`src/rtl/gate_eval_arbiter.sv`:
```
// gate_eval_arbiter
//
// Round-robin arbiter in front of a single shared bitwise gate evaluator.
// One request is accepted from IDLE, evaluated in EVAL and presented in RESP
// until the consumer takes it, giving a minimum of three cycles per transaction.
//
// Parameters:
//   NREQ - number of requesters (2..8)
//   W    - operand/result width
//
// Ports:
//   clk        - clock, rising edge
//   rst_n      - synchronous active-low reset
//   req_valid  - per-requester request valid
//   req_ready  - per-requester accept strobe (one-hot or zero, IDLE only)
//   req_op     - per-requester opcode, requester i at [3i+2:3i]
//   req_a      - per-requester operand A, requester i at [Wi+W-1:Wi]
//   req_b      - per-requester operand B, requester i at [Wi+W-1:Wi]
//   rsp_valid  - result valid (RESP only)
//   rsp_ready  - result consumer ready
//   rsp_id     - index of the served requester
//   rsp_data   - gate result
//   busy       - high whenever not in IDLE
//   grant_cnt  - per-requester saturating accept counters, 8 bits each
//                (present only when GATE_EVAL_ARBITER_STATS_EN is defined)
//
// Opcodes: 0 BUF A, 1 NOT A, 2 AND, 3 NAND, 4 OR, 5 NOR, 6 XOR, 7 XNOR.

module gate_eval_arbiter #(
   parameter int NREQ = 4,
   parameter int W    = 8
) (
   input  logic                     clk,
   input  logic                     rst_n,
   input  logic [NREQ-1:0]          req_valid,
   output logic [NREQ-1:0]          req_ready,
   input  logic [3*NREQ-1:0]        req_op,
   input  logic [W*NREQ-1:0]        req_a,
   input  logic [W*NREQ-1:0]        req_b,
   output logic                     rsp_valid,
   input  logic                     rsp_ready,
   output logic [$clog2(NREQ)-1:0]  rsp_id,
   output logic [W-1:0]             rsp_data,
   output logic                     busy
`ifdef GATE_EVAL_ARBITER_STATS_EN
   ,
   output logic [8*NREQ-1:0]        grant_cnt
`endif
);

   localparam int IDW = $clog2(NREQ);

   localparam logic [1:0] IDLE = 2'd0;
   localparam logic [1:0] EVAL = 2'd1;
   localparam logic [1:0] RESP = 2'd2;

   logic [1:0]     state_q, state_d;
   logic [IDW-1:0] rr_ptr_q;
   logic [IDW-1:0] win_idx;
   logic           win_found;
   logic           accept;
   logic [2:0]     op_q;
   logic [W-1:0]   a_q, b_q;
   logic [W-1:0]   eval_res;

   // Round-robin search starting at rr_ptr_q, wrapping at NREQ (not a power of two
   // in general, so the wrap is an explicit subtract rather than a truncation).
   always_comb begin
      int idx;
      win_found = 1'b0;
      win_idx   = '0;
      idx       = 0;
      for (int k = 0; k < NREQ; k++) begin
         idx = int'(rr_ptr_q) + k;
         if (idx >= NREQ) idx = idx - NREQ;
         if (!win_found && req_valid[idx]) begin
            win_found = 1'b1;
            win_idx   = IDW'(idx);
         end
      end
   end

   // Gated by rst_n so no strobe escapes while reset is asserted.
   assign accept = rst_n && (state_q == IDLE) && win_found;

   always_comb begin
      req_ready = '0;
      if (accept) req_ready[win_idx] = 1'b1;
   end

   always_comb begin
      state_d = state_q;
      case (state_q)
         IDLE:    if (accept) state_d = EVAL;
         EVAL:    state_d = RESP;
         RESP:    if (rsp_ready) state_d = IDLE;
         default: state_d = IDLE;
      endcase
   end

   // Plain four-state operators so x/z operand bits propagate naturally.
   always_comb begin
      eval_res = a_q;
      case (op_q)
         3'd0: eval_res = a_q;
         3'd1: eval_res = ~a_q;
         3'd2: eval_res = a_q & b_q;
         3'd3: eval_res = ~(a_q & b_q);
         3'd4: eval_res = a_q | b_q;
         3'd5: eval_res = ~(a_q | b_q);
         3'd6: eval_res = a_q ^ b_q;
         3'd7: eval_res = ~(a_q ^ b_q);
         default: eval_res = a_q;
      endcase
   end

   always_ff @(posedge clk) begin
      if (!rst_n) begin
         state_q  <= IDLE;
         rr_ptr_q <= '0;
         op_q     <= '0;
         a_q      <= '0;
         b_q      <= '0;
         rsp_id   <= '0;
         rsp_data <= '0;
      end else begin
         state_q <= state_d;
         if (accept) begin
            op_q     <= req_op[3*win_idx +: 3];
            a_q      <= req_a[W*win_idx +: W];
            b_q      <= req_b[W*win_idx +: W];
            rsp_id   <= win_idx;
            rr_ptr_q <= (win_idx == IDW'(NREQ - 1)) ? '0 : win_idx + 1'b1;
         end
         if (state_q == EVAL) rsp_data <= eval_res;
      end
   end

   assign rsp_valid = (state_q == RESP);
   assign busy      = (state_q != IDLE);

`ifdef GATE_EVAL_ARBITER_STATS_EN
   always_ff @(posedge clk) begin
      if (!rst_n) begin
         grant_cnt <= '0;
      end else begin
         for (int i = 0; i < NREQ; i++) begin
            if (accept && (win_idx == IDW'(i)) && (grant_cnt[8*i +: 8] != 8'hFF)) begin
               grant_cnt[8*i +: 8] <= grant_cnt[8*i +: 8] + 8'd1;
            end
         end
      end
   end
`endif

endmodule

```
`config.mk`:
```
export PLATFORM = ihp-sg13g2
export DESIGN_NAME = gate_eval_arbiter
export DESIGN_NICKNAME = d
export VERILOG_FILES = /design/src/rtl/gate_eval_arbiter.sv
export SDC_FILE = /design/constraint.sdc
export NUM_CORES = 1
export LEC_CHECK = 0
export BUFFER_PORTS_ARGS = -buffer_cell sg13g2_buf_4
export CORE_MARGIN = 22
export CORE_UTILIZATION = 45
export CTS_CLUSTER_SIZE = 4
export DETAILED_ROUTE_END_ITERATION = 6
export GPL_TIMING_DRIVEN = 0
export PLACE_DENSITY = 0.75
export SLEW_MARGIN = 0
export SYNTH_ARGS = -nofsm -noshare
export SYNTH_HDL_FRONTEND = slang
export SYNTH_SLANG_ARGS = --single-unit
```
`constraint.sdc`:
```
create_clock -name clk -period 1.4 [get_ports clk]
set_input_delay 0.07 -clock clk [delete_from_list [all_inputs] [get_ports clk]]
set_output_delay 0.07 -clock clk [all_outputs]
set_load 0.05 [all_outputs]
```
==> impl_metrics.ini, run 1 <==
[floorplanning]
fp-row-count = 27
tap_cells = 0
pin_count = 99
coreArea_mm2 = 0.0108
dieArea_mm2 = 0.0225
die_h_um = 150
die_w_um = 150
initial_core_util = 0.470

[hold_path]
min_from = rsp_ready
hold_path_class = in2reg

[power_and_ir_drop]
leakagePower_nw = 257
vdd_drop_max_mv = 5.24
power.total_w = 0.00334
p_per_area_mw_per_mm2 = 447

[synth]
yosys.area_share.simple = 0.292
synth_area_mm2 = 0.00507
synth_xor_area_frac = 0.00287
synth_comb_area_leader = simple AND/OR/NAND/NOR gates
ys_seq_area_frac = 0.319
yosys_warnings = 1
ys_ff_latch = 33
syn_inst = 358
synth_compound_area_frac = 0.208
ys.flop_type = dfrbpq_1
synth.distinct_cells = 32
synthMuxAreaShare = 0.0967
avgSynthCellArea_um2 = 14.2

[clocking]
clock_sinks = 33
cts-root-buf = buf_4
clockBufferDepth = 2
cts.reportedPaths.clkPinSlew_ns = 0.05
cts_buffers = 9
cts_tree = built
clkLatencyLatePin_ns = 0.23
htree_levels = 3

[global_routing]
grt-ovfl-total = 0
grt_pass1_vias = 3341
grt_max_degree = 9
grt_pass1_wl_um = 22900
gr-usage-all-layers = 0.0927
antenna_found_initial = 0

[sta]
finalCritPeriodShare = 0.952
slew_viol_final = 0
fmaxAchievable_mhz = 750
finalHoldViolCount = 0
tightest_slew_ns = 0.208
period_needed_ns = 1.33
relSlewSlack = 0.917
setup_violations = 0
worst_slack_ns = 0.0667
drv_fanout = 0
fin_skew_ns = 0.00715

[routing]
dr_wl_metal3_um = 6360
wl_metal2_um = 8060
routed_wl_um = 15400
drt_iter0_markers = 331
vias = 3396
vias_per_cell = 6.13
drc = 0
dr.pass1.iters = 5
detail-route-antenna-nets = 0
wire_per_inst_um = 27.8
topRoutingLayerUsed = Metal5
wl_metal4_um = 933

[setup_path]
critical_path_class = reg2reg
path_buf_inv = 3
worstPathCellList = buf_8, nand2_1, a221oi_1, nor2_2, nor2_2, buf_1, buf_1, a21o_1
critical-path-top-delay-family = buffers and inverters
required_ns = 1.51
path_max_fanout = 8
crit_start = rr_ptr_q[1]
end_kind = flop
r2r_start = rr_ptr_q[1]
cp_slowest_stage_delay_ns = 0.21
arrival_ns = 1.44
crit_slowest_cell = buf_1
startpoint_type = flop

[placed_design]
dp_hpwl_um = 12300
port-buffer-count = 98
dp_slack_ns = -0.216
finalWeightedCongestion = 0.547
dp_cells = 522

[cells_and_area]
fillers = 570
drive_above_1_share = 0.282
stdcell_count = 554
areaGrowthSynthToFinish_pct = 47.6
fin_nets = 632
num_antenna_cells = 0

[status]
outcome = finished, final reports clean

[flow_run]
drv_cap = 0
## path summary, 6_finish.rpt
kind                 end  slack (ns)  depth (start not counted)
min           state_q[1]        0.06                          3
min reg2reg  rsp_data[5]        0.30                          2
max reg2reg      op_q[2]        0.07                          8
max              op_q[2]        0.07                          8
## registers in the layout, indices dropped and copies added, names as in the netlist
register  count
a_q           8
b_q           8
rsp_data      8
op_q          3
rr_ptr_q      2
rsp_id        2
state_q       2
## layer usage
metal / vias to the layer above / global-route usage
Metal1: 1704 / -
Metal2: 1522 / 0.247
Metal3: 160 / 0.135
Metal4: 10 / 0.00273
Metal5: - / 0
## synth_stat cells, types with 2 or more instances
master,instances,area (µm²)
nor2b_1,3,27.2
mux2_1,27,490
and3_1,19,241
inv_1,6,32.7
nand4_1,8,87.1
a21o_1,19,241
a21oi_1,23,209
nor2_2,2,21.8
nor2_1,12,87.1
a22oi_1,19,206
nor4_1,19,207
dfrbpq_1,33,1620
nand2b_1,13,118
o21ai_1,10,90.7
buf_1,23,167
nand3_1,20,181
and2_1,2,18.1
or4_1,3,43.5
buf_2,12,109
or2_1,2,18.1
a221oi_1,20,290
nor2b_2,2,25.4
buf_4,2,29.0
nand2_1,49,356
buf_8,3,70.8
## timing repair
item | in CTS | in global routing
pin swaps | 7 | 10
hold buffers | 1 | 0
gates resized for setup | 21 | 28
endpoints found under the hold margin | 1 | 0
gates cloned | 0 | 0
setup buffers | 15 | 4
setup endpoints to repair | 20 | 26
## through the flow
step / cell area, µm² / hold WS [ns] / util / setup TNS [ns]
6_report: 7480 / 0.0631 / 0.694 / 0
5_1_grt: 7480 / 0.0390 / 0.694 / -0.00916
4_1_cts: 7350 / 0.0507 / 0.682 / 0
3_5_place_dp: 6970 / 0.241 / 0.646 / -2.21
3_3_place_gp: 6720 / 0.235 / 0.624 / 0
2_1_floorplan: 5300 / 0.157 / - / 0
## cells by family after synthesis
group | after synthesis
mux | 27
simple gates | 158
xor+xnor | 1
compound gates | 92
flops | 33
other cells | 1
buf+inv | 46
## tightest hold or removal path, delay by kind of cell
family	cells	cell delay, ns
buffers and inverters	1	0.06
AND/OR/NAND/NOR	1	0.06
AO/OA/AOI/OAI	1	0.05
## report_power, final
group | switching, W | total [W] | internal, W
Combinational | 0.000612 | 0.00127 | 0.000653
Clock | 0.000265 | 0.000516 | 0.000251
Sequential | 0.000102 | 0.00156 | 0.00146
Total | 0.000979 | 0.00334 | 0.00236
## area by class of cell
| cell class | count | area (µm²) | share of cell area |
|---|---|---|---|
| clock inverters | 7 | 38.1 | 0.00510 |
| clock buffers | 9 | 131 | 0.0175 |
| flip-flops and latches | 33 | 1620 | 0.217 |
| tie cells | 33 | 240 | 0.0320 |
| plain buffers | 37 | 367 | 0.0490 |
| multi-input cells | 278 | 3060 | 0.409 |
| inverters | 6 | 32.7 | 0.00437 |
| repair buffers | 151 | 1980 | 0.266 |
## layout by cell type (no fill, tap or decap), types with 2 or more instances in the layout
cell      instances
nand3_1          20
nor2_2            5
and3_1           19
nand2b_1         13
nand4_1           8
o21ai_1          10
a221oi_1         20
nor2b_2           3
buf_1            55
tiehi            33
buf_2            18
a21oi_2           2
dfrbpq_2          3
a22oi_1          19
inv_1            13
or4_1             3
buf_8            13
mux2_1           27
a21oi_1          22
nand2_1          49
a21o_1           19
nor2b_1           2
dfrbpq_1         30
and2_1            2
buf_4           110
nor4_1           19
or2_1             2
nor2_1            9
No activity file was read; power rests on OpenSTA's default activity.
==> inputs of run 2 (changes only) <==
--- a/config.mk
+++ b/config.mk
@@ -11,7 +11,7 @@
 export CTS_CLUSTER_SIZE = 4
 export DETAILED_ROUTE_END_ITERATION = 6
 export GPL_TIMING_DRIVEN = 0
-export PLACE_DENSITY = 0.75
+export PLACE_DENSITY = 0.78
 export SLEW_MARGIN = 0
 export SYNTH_ARGS = -nofsm -noshare
 export SYNTH_HDL_FRONTEND = slang
==> constraint.sdc (replaced) <==
create_clock -name clk -period 1.2 [get_ports clk]
set_input_delay 0.06 -clock clk [delete_from_list [all_inputs] [get_ports clk]]
set_output_delay 0.06 -clock clk [all_outputs]
set_load 0.05 [all_outputs]
==> run 2 against run 1 <==
  * The flow now finishes with violations (setup timing)
  * Critical path depth is 1 higher
  * Hold slack worse by 0.025 ns
  * Clock power is 18% higher
  * Cell area is 8.1% higher
  * Die area stayed put
  * Total power is 26% higher
  * Worst setup slack worse by 0.21 ns
  * Sequential power is 17% higher
  * Combinational power is 39% higher
  * Highest routed layer unchanged
==> impl_metrics.ini, run 2 (synthesized netlist as in run 1, its figures left out) <==
[routing]
wire_per_inst_um = 30.1
wl_metal2_um = 8470
wl_metal4_um = 1630
dr.pass1.iters = 4
drc = 0
vias_per_cell = 6.49
routed_wl_um = 17000
dr_wl_metal3_um = 6880
drt_iter0_markers = 308
vias = 3665
detail-route-antenna-nets = 0

[sta]
tns_ns = -2.00
period_needed_ns = 1.34
slew_viol_final = 0
fmaxAchievable_mhz = 744
fin_skew_ns = 0.00787
finalCritPeriodShare = 1.12
drv_fanout = 0
worst_slack_ns = -0.145
tightest_slew_ns = 0.206
setup_violations = 23
relSlewSlack = 0.918
finalHoldViolCount = 0
rsz0062_at_grt = yes

[global_routing]
grt_pass1_vias = 3543
grt-ovfl-total = 0
grt_pass1_wl_um = 24400
metal3_usage = 0.143
grt_util_metal2 = 0.261
grt_max_degree = 9
busiest_layer = Metal2
antenna_found_initial = 0
gr-usage-all-layers = 0.0981
metal4_usage = 0.00399

[floorplanning]
die_h_um = 150
tap_cells = 0
pin_count = 99
coreArea_mm2 = 0.0108
dieArea_mm2 = 0.0225
die_w_um = 150
fp-row-count = 27
initial_core_util = 0.470

[placed_design]
dp_hpwl_um = 12500
place_area_mm2 = 0.00697
dp_cells = 522
dp_slack_ns = -0.385
finalWeightedCongestion = 0.556
port-buffer-count = 98

[cells_and_area]
num_antenna_cells = 0
reg_top3 = a_q: 8 flops, b_q: 8 flops, rsp_data: 8 flops
fin_nets = 643
fillers = 485
final_common_cell = buf_4
areaGrowthSynthToFinish_pct = 59.6
fin_util = 0.750
stdcell_count = 565
drive_above_1_share = 0.322
fin_area_mm2 = 0.00808
final_cell_mix = 109 x buf_4, 47 x nand2_1, 46 x buf_1

[status]
violations = setup timing
outcome = finished with violations

[clocking]
cts_buffers = 9
cts-root-buf = buf_4
cts.reportedPaths.clkPinSlew_ns = 0.05
clockBufferDepth = 2
clkLatencyLatePin_ns = 0.23
cts_tree = built
htree_levels = 3
clock_sinks = 33

[setup_path]
cp_slowest_stage_delay_ns = 0.22
path_buf_inv = 4
path_max_fanout = 8
worstPathCellList = nand2_2, a221oi_1, buf_1, or3_1, buf_2, buf_8, buf_16, a22oi_1, a21o_1
critical-path-top-delay-family = compound AO/OA/AOI/OAI gates
crit_slowest_cell = dfrbpq_2
critical_path_class = reg2reg
startpoint_type = flop
end_kind = flop
required_ns = 1.32
arrival_ns = 1.47

[power_and_ir_drop]
vdd_drop_max_mv = 6.61
leakagePower_nw = 246
p_per_area_mw_per_mm2 = 520

[flow_run]
drv_cap = 0

[hold_path]
hold_path_class = in2reg
[run 2: cell count changes in the layout (fill, tap and decap cells not counted)]
cell      change
buf_1         -9
buf_16        +8
buf_4         -1
buf_8        +13
dfrbpq_1      -1
dfrbpq_2      +1
inv_1         -1
inv_2         +1
nand2_1       -2
nand2_2       +2
nor2_1        -2
nor2_2        +2
[run 2: timing repair]
item | 4_1_cts | 5_1_grt
endpoints found under the setup margin | 29 | 30
pin swaps | 20 | 21
setup buffers | 22 | 14
gates resized for setup | 79 | 42
hold buffers | 1 | 0
endpoints found under the hold margin | 2 | 0
[run 2: power by group]
part	switching, W	total (W)	internal [W]
Sequential	0.000128	0.00183	0.00171
Combinational	0.000797	0.00176	0.000968
Clock	0.000316	0.000609	0.000293
[run 2: through the flow]
stage                     hold WS [ns]  total power [W]
final                           0.0384          0.00421
after global routing            0.0263          0.00438
after CTS                       0.0179          0.00403
after detailed placement         0.232          0.00317
after global placement           0.228          0.00305
after floorplan                  0.147          0.00265
[run 2: final cells by class]
cell class,count,area [µm²],area share
plain buffers,33,408,0.0505
clock buffers,9,131,0.0162
clock inverters,7,38.1,0.00471
inverters,6,34.5,0.00426
multi-input cells,278,3080,0.380
flip-flops and latches,33,1620,0.201
tie cells,33,240,0.0296
repair buffers,166,2530,0.313
[run 2: path summary, 6_finish.rpt]
check        cells after the start   startpoint           to  slack (ns)
min                              3    rsp_ready   state_q[1]        0.04
max                              9  rr_ptr_q[1]       b_q[1]       -0.14
max reg2reg                      9  rr_ptr_q[1]       b_q[1]       -0.14
min reg2reg                      2  rsp_data[0]  rsp_data[0]        0.30
[run 2: metal layers]
| metal | vias to the layer above | share of wire |
|---|---|---|
| Metal1 | 1728 | - |
| Metal2 | 1661 | 0.50 |
| Metal3 | 268 | 0.40 |
| Metal4 | 8 | 0.096 |
| Metal5 | - | 0.0014 |
[run 2: worst min-delay path: cells and delay by family]
| family | cells | cell delay (ns) |
|---|---|---|
| buf+inv | 1 | 0.06 |
| simple gates | 1 | 0.06 |
| compound gates | 1 | 0.05 |
==> inputs of run 3 (changes only) <==
--- a/config.mk
+++ b/config.mk
@@ -12,6 +12,7 @@
 export DETAILED_ROUTE_END_ITERATION = 6
 export GPL_TIMING_DRIVEN = 0
 export PLACE_DENSITY = 0.78
+export REMOVE_ABC_BUFFERS = 1
 export SLEW_MARGIN = 0
 export SYNTH_ARGS = -nofsm -noshare
 export SYNTH_HDL_FRONTEND = slang
==> run 3 against run 2 <==
  * The flow still finishes with violations (setup timing)
  * Final cell count decreased by 4.1%
  * Critical path depth increased by 2
  * Utilization decreased by 4.7 points
  * First-iteration DRC count increased by 2.9%
  * Sequential share of layout area increased by 1.3 points
  * Total power decreased by 4.0%
  * Sequential cell count unchanged
  * Worst setup slack got worse by 0.018 ns
  * Clock power decreased by 1%
  * Clock-buffer cell count unchanged
  * Sequential power about the same
  * Non-clock buffer count decreased by 23
  * Critical path type unchanged
  * Critical endpoint is now b_q[4]
==> impl_metrics.ini, run 3 (synthesized netlist as in run 1, its figures left out) <==
[status]
outcome = finished with violations
violations = setup timing

[cells_and_area]
drive_above_1_share = 0.297
final_cell_mix = 108 x buf_4, 48 x nand2_1, 42 x buf_1
fin_nets = 620
final_common_cell = buf_4
reg_top3 = a_q: 8 flops, b_q: 8 flops, rsp_data: 8 flops
fin_util = 0.703
num_antenna_cells = 0
areaGrowthSynthToFinish_pct = 49.5

[routing]
dr.pass1.iters = 4
drt_iter0_markers = 317
wl_metal2_um = 7790
dr_wl_metal3_um = 6720
vias = 3446
wl_metal4_um = 1630
vias_per_cell = 6.36
drc = 0
detail-route-antenna-nets = 0
wire_per_inst_um = 29.8
routed_wl_um = 16200

[clocking]
clkLatencyLatePin_ns = 0.24
cts_tree = built
cts_buffers = 9
clockBufferDepth = 2
cts.reportedPaths.clkPinSlew_ns = 0.05
clock_sinks = 33
htree_levels = 3
cts-root-buf = buf_4

[power_and_ir_drop]
vdd_drop_max_mv = 7.50
p_per_area_mw_per_mm2 = 533
leakagePower_nw = 264

[setup_path]
arrival_ns = 1.49
end_kind = flop
r2r_slack_ns = -0.16
path_buf_inv = 7
required_ns = 1.33
worst_path_most_repeated_cell = buf_8
cp_slowest_stage_delay_ns = 0.23
startpoint_type = flop
worstPathCellList = buf_8, inv_8, buf_8, or4_1, buf_8, nand2_2, buf_8, buf_16, buf_1, mux2_1, a21o_1
crit_slowest_cell = or4_1
critical-path-top-delay-family = buffers and inverters
path_max_fanout = 8
critical_path_class = reg2reg

[floorplanning]
fp-row-count = 27
dieArea_mm2 = 0.0225
die_w_um = 150
initial_core_util = 0.470
die_h_um = 150
coreArea_mm2 = 0.0108
pin_count = 99
tap_cells = 0

[sta]
drv_fanout = 0
tightest_slew_ns = 0.292
relSlewSlack = 0.884
timing.hold.ws_ns = 0.0500
period_needed_ns = 1.36
rsz0062_at_grt = yes
finalHoldViolCount = 0
setup_violations = 25
fin_skew_ns = 0.00821
finalCritPeriodShare = 1.14
slew_viol_final = 0
fmaxAchievable_mhz = 734
worst_slack_ns = -0.163
tns_ns = -2.93

[placed_design]
dp_hpwl_um = 11800
port-buffer-count = 98
finalWeightedCongestion = 0.536

[global_routing]
grt_pass1_wl_um = 23500
gr-usage-all-layers = 0.0961
grt-ovfl-total = 0
grt_pass1_vias = 3321
antenna_found_initial = 0
grt_max_degree = 9

[hold_path]
hold_path_class = in2reg

[flow_run]
drv_cap = 0
[run 3: worst paths after layout]
path / startpoint / to / cells past startpoint
setup reg to reg: rr_ptr_q[1] / b_q[4] / 11
setup / recovery: rr_ptr_q[1] / b_q[4] / 11
hold reg to reg: rsp_data[0] / rsp_data[0] / 2
hold / removal: rsp_ready / state_q[1] / 3
[run 3: where the power goes]
part,switching (W),internal (W)
clock network,0.000309,0.000292
registers,0.000107,0.00170
logic,0.000771,0.000853
[run 3: cell type report]
class	instances	area [µm²]
timing repair buffer	176	2420
multi-input combinational	278	3080
fill	516	3200
sequential	33	1620
clock buffer	9	131
inverter	6	45.4
tie	33	240
clock inverter	7	38.1
[run 3: per-layer routing]
layer / vias up / share of wire / global-route usage
Metal3: 236 / 0.42 / 0.139
Metal5: - / 0.0024 / 0
Metal2: 1522 / 0.48 / 0.247
Metal1: 1681 / - / -
Metal4: 7 / 0.10 / 0.0141
[run 3: worst reg2reg max path, stage by stage (launching register included)]
cell      delay, ns
dfrbpq_2       0.21
buf_8          0.09
inv_8          0.03
buf_8          0.07
or4_1          0.23
buf_8          0.10
nand2_2        0.05
buf_8          0.09
buf_16         0.08
buf_1          0.07
mux2_1         0.15
a21o_1         0.10
[run 3: what timing repair did]
| action | 4_1_cts | 5_1_grt |
|---|---|---|
| gates cloned | 0 | 0 |
| endpoints found under the hold margin | 2 | 0 |
| pin swaps | 14 | 15 |
| gates resized for setup | 68 | 21 |
| hold buffers | 1 | 0 |
| setup endpoints to repair | 26 | 33 |
| setup buffers | 25 | 12 |
[run 3: per-stage QoR]
| stage | setup WS (ns) | total power [W] | instances | area (µm²) |
|---|---|---|---|---|
| 6_report | -0.163 | 0.00404 | 542 | 7570 |
| 5_1_grt | -0.245 | 0.00420 | 542 | 7570 |
| 4_1_cts | -0.174 | 0.00391 | 536 | 7410 |
| 3_5_place_dp | -1.48 | 0.00306 | 501 | 6730 |
| 3_3_place_gp | -1.29 | 0.00292 | 448 | 6340 |
| 2_1_floorplan | -0.840 | 0.00254 | 350 | 4920 |
